### src/rtl/mr_wb_arb.sv
// Two-master pipelined Wishbone B4 arbiter: ifetch (m0) and ldst (m1) share one slave.
// Fair tie-break on last grant, outstanding-transfer tracking, grant held until responses drain.
module mr_wb_arb #(
    parameter int ADR_W     = 30,
    parameter int DAT_W     = 32,
    parameter int MAX_OUTST = 4
) (
    input  logic                 clk,
    input  logic                 rst,
    input  logic [ADR_W-1:0]     m0_adr_i,
    input  logic [DAT_W-1:0]     m0_dat_i,
    output logic [DAT_W-1:0]     m0_dat_o,
    input  logic                 m0_we_i,
    input  logic [DAT_W/8-1:0]   m0_sel_i,
    input  logic                 m0_stb_i,
    input  logic                 m0_cyc_i,
    output logic                 m0_ack_o,
    output logic                 m0_err_o,
    output logic                 m0_stall_o,
    input  logic [ADR_W-1:0]     m1_adr_i,
    input  logic [DAT_W-1:0]     m1_dat_i,
    output logic [DAT_W-1:0]     m1_dat_o,
    input  logic                 m1_we_i,
    input  logic [DAT_W/8-1:0]   m1_sel_i,
    input  logic                 m1_stb_i,
    input  logic                 m1_cyc_i,
    output logic                 m1_ack_o,
    output logic                 m1_err_o,
    output logic                 m1_stall_o,
    output logic [ADR_W-1:0]     s_adr_o,
    output logic [DAT_W-1:0]     s_dat_o,
    input  logic [DAT_W-1:0]     s_dat_i,
    output logic                 s_we_o,
    output logic [DAT_W/8-1:0]   s_sel_o,
    output logic                 s_stb_o,
    output logic                 s_cyc_o,
    input  logic                 s_ack_i,
    input  logic                 s_err_i,
    input  logic                 s_stall_i
);

    typedef enum logic [1:0] {
        ST_IDLE = 2'd0,
        ST_OWN0 = 2'd1,
        ST_OWN1 = 2'd2
    } state_e;

    localparam logic [3:0] MAX_Q = 4'(MAX_OUTST);

    state_e      state_q, state_d;
    logic        last_q, last_d;
    logic [3:0]  outst_q, outst_d;

    logic        own0_s, own1_s, own_cyc_s, own_stb_s;
    logic        full_s, rsp_ok_s, accept_s, resp_s;

    // State, last-grant and outstanding-count registers.
    always_ff @(posedge clk or negedge rst) begin
        if (!rst) begin
            state_q <= ST_IDLE;
            outst_q <= 4'd0;
            last_q  <= 1'b1;
        end else begin
            state_q <= state_d;
            outst_q <= outst_d;
            last_q  <= last_d;
        end
    end

    // Owner decode; responses only count when a transfer is actually pending.
    always_comb begin
        own0_s = (state_q == ST_OWN0);
        own1_s = (state_q == ST_OWN1);
        if (own0_s) begin
            own_cyc_s = m0_cyc_i;
            own_stb_s = m0_stb_i;
        end else if (own1_s) begin
            own_cyc_s = m1_cyc_i;
            own_stb_s = m1_stb_i;
        end else begin
            own_cyc_s = 1'b0;
            own_stb_s = 1'b0;
        end
        full_s   = (outst_q >= MAX_Q);
        rsp_ok_s = (own0_s | own1_s) & (outst_q != 4'd0);
    end

    // Outstanding counter and grant next-state; release waits for the count to drain.
    always_comb begin
        accept_s = s_stb_o & ~s_stall_i;
        resp_s   = rsp_ok_s & (s_ack_i | s_err_i);
        case ({accept_s, resp_s})
            2'b10:   outst_d = outst_q + 4'd1;
            2'b01:   outst_d = outst_q - 4'd1;
            default: outst_d = outst_q;
        endcase

        state_d = state_q;
        last_d  = last_q;
        case (state_q)
            ST_IDLE: begin
                if (m0_cyc_i && m1_cyc_i) begin
                    state_d = last_q ? ST_OWN0 : ST_OWN1;
                end else if (m0_cyc_i) begin
                    state_d = ST_OWN0;
                end else if (m1_cyc_i) begin
                    state_d = ST_OWN1;
                end else begin
                    state_d = ST_IDLE;
                end
            end
            ST_OWN0: begin
                if (!m0_cyc_i && (outst_d == 4'd0)) begin
                    last_d  = 1'b0;
                    state_d = m1_cyc_i ? ST_OWN1 : ST_IDLE;
                end else begin
                    state_d = ST_OWN0;
                end
            end
            ST_OWN1: begin
                if (!m1_cyc_i && (outst_d == 4'd0)) begin
                    last_d  = 1'b1;
                    state_d = m0_cyc_i ? ST_OWN0 : ST_IDLE;
                end else begin
                    state_d = ST_OWN1;
                end
            end
            default: begin
                state_d = ST_IDLE;
                last_d  = 1'b1;
            end
        endcase
    end

    // Unregistered routing so master and slave observe the same stall cycle.
    always_comb begin
        s_adr_o    = '0;
        s_dat_o    = '0;
        s_we_o     = 1'b0;
        s_sel_o    = '0;
        m0_dat_o   = '0;
        m1_dat_o   = '0;
        s_stb_o    = own_cyc_s & own_stb_s & ~full_s;
        s_cyc_o    = (own0_s | own1_s) & (own_cyc_s | (outst_q != 4'd0));
        m0_ack_o   = own0_s & rsp_ok_s & s_ack_i;
        m0_err_o   = own0_s & rsp_ok_s & s_err_i;
        m1_ack_o   = own1_s & rsp_ok_s & s_ack_i;
        m1_err_o   = own1_s & rsp_ok_s & s_err_i;
        m0_stall_o = own0_s ? (s_stall_i | full_s) : 1'b1;
        m1_stall_o = own1_s ? (s_stall_i | full_s) : 1'b1;
        case (state_q)
            ST_OWN0: begin
                s_adr_o  = m0_adr_i;
                s_dat_o  = m0_dat_i;
                s_we_o   = m0_we_i;
                s_sel_o  = m0_sel_i;
                m0_dat_o = s_dat_i;
                m1_dat_o = s_dat_i;
            end
            ST_OWN1: begin
                s_adr_o  = m1_adr_i;
                s_dat_o  = m1_dat_i;
                s_we_o   = m1_we_i;
                s_sel_o  = m1_sel_i;
                m0_dat_o = s_dat_i;
                m1_dat_o = s_dat_i;
            end
            default: begin
                s_we_o = 1'b0;
            end
        endcase
    end

endmodule

### config.mk
export PLATFORM = ihp-sg13g2
export DESIGN_NAME = mr_wb_arb
export DESIGN_NICKNAME = d
export VERILOG_FILES = /design/src/rtl/mr_wb_arb.sv
export SDC_FILE = /design/constraint.sdc
export NUM_CORES = 1
export LEC_CHECK = 0
export BUFFER_PORTS_ARGS = -buffer_cell sg13g2_buf_2
export CORE_MARGIN = 20
export CORE_UTILIZATION = 27
export CTS_CLUSTER_SIZE = 6
export DETAILED_ROUTE_END_ITERATION = 12
export PLACE_DENSITY = 0.87
export REMOVE_ABC_BUFFERS = 1
export SETUP_SLACK_MARGIN = 0.1
export SLEW_MARGIN = 20
export SYNTH_ARGS = -nofsm -noshare
export SYNTH_HDL_FRONTEND = slang
export SYNTH_SLANG_ARGS = --single-unit
### constraint.sdc
create_clock -name clk -period 1.2 [get_ports clk]
set_clock_uncertainty 0.15 [all_clocks]
set_input_delay 0.24 -clock clk [delete_from_list [all_inputs] [get_ports clk]]
set_output_delay 0.24 -clock clk [all_outputs]
set_load 0.005 [all_outputs]
# Yosys cells after proc, flatten, opt, wreduce, memory -nomap -nowiden
# Cells that the tools add are included.
[classes]
n_bitwise = 19
muxes = 23
eq_ne = 6
reduce_logical = 10
addsub = 2
magnitude_cmp = 1
[op_table]
columns = ["operator", "count"]
rows = [
  ["$pmux W32 S2", 1],
  ["$pmux W30 S2", 1],
  ["$mux W32", 1],
  ["$pmux W4 S2", 2],
  ["$and A1 B1 Y1", 12],
  ["$mux W2", 6],
  ["$mux W1", 9],
  ["$pmux W2 S3", 1],
  ["$add A4 B1 Y4 const B", 1],
  ["$eq A2 B1 Y1 const B", 2],
  ["$eq A2 B2 Y1 const B", 2],
  ["$ge A4 B3 Y1 const B", 1],
  ["$logic_not A4 Y1", 1],
  ["$ne A2 B1 Y1 const B", 2],
  ["$or A1 B1 Y1", 4],
  ["$reduce_bool A4 Y1", 1],
  ["$sub A4 B1 Y4 const B", 1],
  ["$logic_and A1 B1 Y1", 3],
  ["$not A1 Y1", 3],
  ["$pmux W1 S3", 1],
  ["$reduce_and A3 Y1", 1],
  ["$logic_not A1 Y1", 2],
  ["$logic_not A2 Y1", 1],
  ["$pmux W1 S2", 1],
  ["$reduce_or A2 Y1", 1],
]
[word_totals]
output_inout_bits = 139
in_bits = 175
register_bits = 7
wordCells = 64

# Longest topological paths before layout
# Gate-level depths: netlist of run 1.
[depth]
ltp_word = 12
depth_mapped = 6
mapped_depth_nobuf = 5

# Worst setup path after synthesis of run 1
# OpenSTA, ideal clock, no wires.
[synth_path]
path_type = "reg2reg"
from = "register state_q[0]"
to = "register state_q[0]"
path_stages_with_launch = 7
period_less_slack_ps = 1275
setup_time_ps = 126
required_ps = 924
arrival_time_ps = 998
path_buffers = 1
setup_slack_ps = -75
cell_sequence = "dfrbpq_1 -> nor2b_1 -> buf_2 -> a22oi_1 -> o21ai_1 -> or4_1 -> nand3_1"
[synth_between]
elab_chain_cells = 12
word_cells_on_any_way = 22
classes_between = "eq/ne (4); mux (8); bitwise (6); reduce/logical (4)"
[synth_rtl]
columns = ["item", "line_no", "text"]
rows = [
  ["from (decl)", "50", "state_e state_q, state_d;"],
  ["from (signal assigned)", "64", "state_q <= state_d;"],
  ["$eq A2 B2 Y1", "73, 100", ""],
  ["$mux W1", "77", "end else if (own1_s) begin"],
  ["$mux W1", "74", "if (own0_s) begin"],
  ["$and A1 B1 Y1 (2 in a row)", "143", "s_stb_o = own_cyc_s & own_stb_s & ~full_s;"],
  ["$and A1 B1 Y1", "90", "accept_s = s_stb_o & ~s_stall_i;"],
  ["$eq A2 B1 Y1 / $eq A2 B2 Y1 (equally long branches)", "92", "case ({accept_s, resp_s})"],
  ["$pmux W4 S2", "92", ""],
  ["$logic_not A4 Y1", "113, 121", ""],
  ["$logic_and A1 B1 Y1 (on tied branches)", "121, 113", ""],
  ["$mux W2 (on tied branches)", "121, 113", ""],
  ["$pmux W2 S3 *", "100", "case (state_q)"],
  ["named net state_d[0]", "50", ""],
]
# Mark *: on every way through the listed nets, which the timed path passes. The rest lies on a longest branch.
# A chain may end at the register's enable or synchronous reset.

# Final worst setup path of run 1
[layout_path]
from = "register state_q[1]"
to = "output m0_dat_o[30]"
[layout_between]
elab_chain_cells = 3
word_cells_on_any_way = 4
classes_between = "eq/ne (2); mux (1); reduce/logical (1)"
[layout_rtl]
columns = ["item", "line_no", "text"]
rows = [
  ["$eq A2 B1 Y1 / $eq A2 B2 Y1 (equally long branches)", "151", "case (state_q)"],
  ["$reduce_or A2 Y1 (no source line) *", "-", ""],
  ["$mux W32 *", "151", ""],
  ["to (decl)", "12", "output logic [DAT_W-1:0] m0_dat_o,"],
]
# Every way passes the cells marked *; elsewhere a longest branch is shown, timed or not.

==> metrics.txt, run 1 <==
outcome finished, violations left; failing checks setup timing; Die Wd 140.3 µm; max-slew violation count 0; kind of critical path flip-flop to output port; Finish-stage setup viols 146; gr usage total 11.47%; Main synth FF type dfrbpq_1; Worst Hold Depth 1; Metal4 Resource Use GR 0.4279%; Worst Path Arrival 1.00 ns; buffers added on ports 313; grt Metal3 use 20.10%; # diodes 0; class of the tightest hold or removal check flip-flop to flip-flop; CTS tree done; Area Growth Syn to Fin 144.5%; Worst-path clk slew 0.03 ns; Leakage 0.2549 µW; Metal3 wire length 9153 µm; RR Startpoint state_q[0]$_DFF_PN0_; io pins 314; # Taps 0; routed vias 3,219; R2R setup slack -0.16 ns; Post-DP HPWL 16,200 µm; DR vias/cell 5.069; Final nets 811; Core ar. 9435 µm²; Period Utilization, post-route 115.5%; Clock Tree Buf Depth 2; H-tree levels 1; PnR worst setup slack -0.1863 ns; HP Start outst_q[3]$_DFF_PN0_; Synth Warn # 1; critical path launch point type flip-flop; sequential area share after synthesis 12.64%; root buf cell buf_4; Worst-Margin Slew 0.1476 ns; share of cells above drive strength 1 60.31%; Rows 25; gr ovfl total 0; Die Span Y 140.3 µm; RSZ-0062 raised after global routing true; final antenna-violating net count 0; CP required 0.81 ns; CP startpoint state_q[1]$_DFF_PN0_; VDD IR max 10.61 mV; pins over their fanout limit 0; first-pass iteration count of the detailed router 4; Metal2 usage 26.05%; Max-cap violations 0; synth unique cells 22; synthesized instance count 291; clock sinks 7; Crit-path slowest cell dfrbpq_2; synthesized cell area 2716 µm²; initial antenna violation count 0; routed len/inst 28.62 µm; slowest cell delay on critical path 0.19 ns; first-pass GRT wire length 24,350 µm; pwr/cell area 1016 nW/µm²; Metal4 routed WL 945 µm; number of buffers created by CTS 3; Initial Util 28.79%; DRC viols 0; FF-to-FF path depth 8; FF-to-FF End state_q[1]$_DFF_PN0_; synthesized flop and latch total 7; power after layout 6745 µW; clock latency on the worst-skew pair 0.16 ns; CP max FO 8; Routability Congestion 0.6684; largest net degree at the start of global routing 9; GR peak layer Metal2; mean post-synth cell area 9.334 µm²; Final Util 70.38%; wirelength, routed 18,170 µm; Worst Setup End Kind output port; minimum clock period 1.386 ns; crit-path cells buf_2, xor2_1, buf_8, buf_8, and2_2, buf_2; vias in the first global route 3,075; wire length on Metal2 8068 µm; WHS 0.1487 ns; Iteration-0 DRC Markers 181; commonest cells after routing, fill and taps aside 327 x buf_2, 73 x inv_1, 68 x a22oi_1; hold bufs inserted after CTS 0; max_slew headroom 94.12%; fmax 721.3 MHz; most common cell after layout, fill and taps aside buf_2; die area 19,680 µm²; final hold viol count 0; end of the worst hold path outst_q[3]$_DFF_PN0_
-- report_power, final --
| group | total, µW | internal, µW | switching [µW] |
|---|---|---|---|
| sequential | 496 | 450 | 46.0 |
| combinational | 6100 | 3570 | 2520 |
| clock | 152 | 93.8 | 58.1 |
-- synthesized netlist by cell type, drive strengths merged, types with 2 or more instances --
cell | number | area, µm²
xnor2 | 2 | 29.03
buf | 51 | 373.8
dfrbpq | 7 | 342.9
nor2 | 10 | 72.58
inv | 72 | 391.9
nor3 | 2 | 18.14
nor2b | 4 | 36.29
or4 | 2 | 29.03
a22oi | 68 | 737.7
nand3 | 6 | 54.43
o21ai | 10 | 90.72
a21o | 2 | 25.40
or2 | 3 | 27.22
and2 | 35 | 317.5
nand3b | 2 | 25.40
nand2b | 4 | 36.29
nand2 | 6 | 43.55
a21oi | 2 | 18.14
-- area by class of cell --
cell class              instances  area, µm²
fillers                       457       2794
clock buffers                   3      43.55
flip-flops and latches          7      350.2
clock inverters                 1      5.443
repair buffers                391       4195
inverters                      72      391.9
multi-input cells             161       1655
-- kinds of logic after synthesis --
group	Yosys count	synth area share (%)
buffers and inverters	123	28.22
multiplexers	1	0.6686
AO/OA/AOI/OAI	82	32.13
AND/OR/NAND/NOR	75	24.74
flip-flops	7	12.64
XOR/XNOR	3	1.605
-- critical path, delay by kind of cell, from the launching register on --
family	cells	cell delay, ns
xor+xnor	1	0.15
buf+inv	4	0.38
flops	1	0.19
simple gates	1	0.11
-- metal layers --
metal	vias up	share of wire, %
Metal2	1453	44
Metal3	146	50
Metal1	1618	-
Metal4	2	5.2
Metal5	-	0.028
-- per-stage QoR --
| stage | setup slack (ns) | setup TNS [ns] | instance area (µm²) | std cells |
|---|---|---|---|---|
| CTS | -0.2017 | -22.92 | 6162 | 623 |
| detailed placement | -0.1278 | -4.787 | 5819 | 607 |
| global route | -0.2399 | -28.77 | 6641 | 635 |
| finish | -0.1863 | -21.14 | 6641 | 635 |
| global placement | -0.03960 | -0.6474 | 5819 | 607 |
| floorplan | -1.636 | -108.63 | 2342 | 240 |
-- state kept, by name, summed over array words and instances, names as in the netlist --
| signal | flops |
|---|---|
| outst_q | 4 |
| state_q | 2 |
| last_q | 1 |
-- worst max path at each step --
stage,slack [ns],end,cells past startpoint
3_5_place_dp,-0.13,state_q[0]$_DFF_PN0_,7
5_1_grt,-0.24,s_sel_o[2],7
4_1_cts,-0.20,m1_dat_o[20],6
2_1_floorplan,-1.64,state_q[0]$_DFF_PN0_,5
6_report,-0.19,m0_dat_o[30],6
3_3_place_gp,-0.04,s_dat_o[12],7
-- repair_timing --
item	CTS	global route
pin swaps	32	59
gates resized for setup	32	40
setup buffers	12	12
setup endpoints to repair	146	146
Note: power is estimated with default switching activity, not from simulation.
==> run 2: changes to the inputs <==
--- a/config.mk
+++ b/config.mk
@@ -7,10 +7,10 @@
 export LEC_CHECK = 0
 export BUFFER_PORTS_ARGS = -buffer_cell sg13g2_buf_2
 export CORE_MARGIN = 20
-export CORE_UTILIZATION = 27
+export CORE_UTILIZATION = 32
 export CTS_CLUSTER_SIZE = 6
 export DETAILED_ROUTE_END_ITERATION = 12
-export PLACE_DENSITY = 0.87
+export PLACE_DENSITY = 0.95
 export REMOVE_ABC_BUFFERS = 1
 export SETUP_SLACK_MARGIN = 0.1
 export SLEW_MARGIN = 20
==> constraint.sdc (replaced) <==
create_clock -name clk -period 1.7 [get_ports clk]
set_clock_uncertainty 0.15 [all_clocks]
set_input_delay 0.34 -clock clk [delete_from_list [all_inputs] [get_ports clk]]
set_output_delay 0.34 -clock clk [all_outputs]
set_load 0.005 [all_outputs]
==> metrics.txt, run 2 (synthesized netlist as in run 1, its figures left out) <==
outcome complete, no violations; internal power 2127 µW; Die Span Y 132.1 µm; critical path launch point type flip-flop; Leakage 0.2019 µW; dpl ws 0.09388 ns; Sw Ratio 44.46%; buffers added on ports 313; Crit-path slowest cell dfrbpq_2; CP required 1.21 ns; Psw 1702 µW; largest net degree at the start of global routing 9; Die Wd 132.1 µm; power after layout 3829 µW; Worst-path clk slew 0.04 ns; Max-cap violations 0; max-slew violation count 0; RSZ-0062 raised after global routing true; final antenna-violating net count 0; Final Util 71.91%; kind of critical path flip-flop to output port; first-pass GRT wire length 24,570 µm; Area Growth Syn to Fin 111.0%; CTS tree done; gr ovfl total 0; Biggest register outst_q; commonest cells after routing, fill and taps aside 323 x buf_2, 73 x inv_1, 68 x a22oi_1; io pins 314; number of buffers created by CTS 3; class of the tightest hold or removal check flip-flop to flip-flop; fmax 652.7 MHz; VDD IR max 5.525 mV; clock latency on the worst-skew pair 0.16 ns; minimum clock period 1.532 ns; final hold viol count 0; share of cells above drive strength 1 57.26%; Reg power frac 9.6%; # Taps 0; Worst Setup End Kind output port; Rows 23; Iteration-0 DRC Markers 239; Initial Util 34.08%; slowest cell delay on critical path 0.23 ns; max_slew headroom 89.26%; Top Registers outst_q (4), state_q (2), last_q (1); routed len/inst 30.16 µm; vias in the first global route 2,930; pins over their fanout limit 0; H-tree levels 1; die area 17,460 µm²; DRC viols 0; first-pass iteration count of the detailed router 4; Combinational Power Share 87.5%; DR vias/cell 5.217; gr usage total 13.19%; Routability Congestion 0.6957; most common cell after layout, fill and taps aside buf_2; Period Utilization, post-route 90.13%; Worst Path Arrival 1.04 ns; Clock Tree Buf Depth 2; routed vias 3,125; PnR worst setup slack 0.1678 ns; clock sinks 7; WHS 0.1567 ns; root buf cell buf_4; Core ar. 7971 µm²; # diodes 0; wirelength, routed 18,070 µm; Finish-stage setup viols 0; clock network fraction of total power 2.9%; initial antenna violation count 0; Final nets 775; crit-path cells nor2b_2, buf_8, buf_8, buf_2, a22oi_1, inv_1, buf_2; CP max FO 8; max reg flops 4; Worst-Margin Slew 0.2694 ns; pwr/cell area 668.1 nW/µm²; Post-DP HPWL 16,450 µm
==> run 2: cell types whose count changed in the layout (fill, tap and decap cells not counted), sizes merged <==
cell,delta
buf,-36
==> run 2: area by class of cell <==
type	count	area, µm²
clock buffers	3	43.55
clock inverters	1	5.443
fillers	372	2239
inverters	72	391.9
multi-input cells	161	1615
flip-flops and latches	7	346.6
repair buffers	355	3329
==> run 2: per-stage QoR <==
| step | cells | TNS [ns] | cell area [µm²] |
|---|---|---|---|
| detailed placement | 585 | 0 | 5483 |
| global route | 599 | 0 | 5732 |
| global placement | 585 | 0 | 5483 |
| finish | 599 | 0 | 5732 |
| floorplan | 240 | -60.59 | 2342 |
| CTS | 595 | 0 | 5608 |
==> run 2: worst max-delay path: cells and delay by family (launching register included) <==
kind	cells	cell delay, ns
buffers and inverters	5	0.41
flip-flops	1	0.23
AND/OR/NAND/NOR	1	0.15
AO/OA/AOI/OAI	1	0.09
==> run 2: path summary, 6_finish.rpt <==
check	slack (ns)	from	end	cells past startpoint
setup / recovery	0.17	state_q[0]$_DFF_PN0_	s_dat_o[31]	7
hold / removal	0.16	outst_q[3]$_DFF_PN0_	outst_q[3]$_DFF_PN0_	1
setup reg to reg	0.26	state_q[1]$_DFF_PN0_	state_q[0]$_DFF_PN0_	9
hold reg to reg	0.16	outst_q[3]$_DFF_PN0_	outst_q[3]$_DFF_PN0_	1
max in group asynchronous	1.10	rst	outst_q[3]$_DFF_PN0_	1
min in group asynchronous	0.28	rst	outst_q[0]$_DFF_PN0_	1
==> run 2: timing repair <==
action	4_1_cts	5_1_grt
endpoints found under the setup margin	94	49
hold buffers	0	0
resized for setup	13	11
setup buffers	6	4
pin swaps	1	1
==> run 2: power by group through the flow <==
stage / combinational [µW] / clock (µW) / sequential, µW
after CTS: 3180 / 112 / 368
after floorplan: 1280 / 0 / 352
after global placement: 3000 / 0 / 362
final: 3350 / 111 / 366
after detailed placement: 3090 / 0 / 371
after global routing: 3600 / 120 / 373
==> run 2: per-layer routing <==
| metal | share of wire [%] | global-route usage (%) | wire (µm) |
|---|---|---|---|
| Metal2 | 44 | 30.33 | 7907 |
| Metal3 | 51 | 22.94 | 9282 |
| Metal4 | 4.9 | 0.3498 | 877 |
| Metal5 | 0 | 0 | 0 |
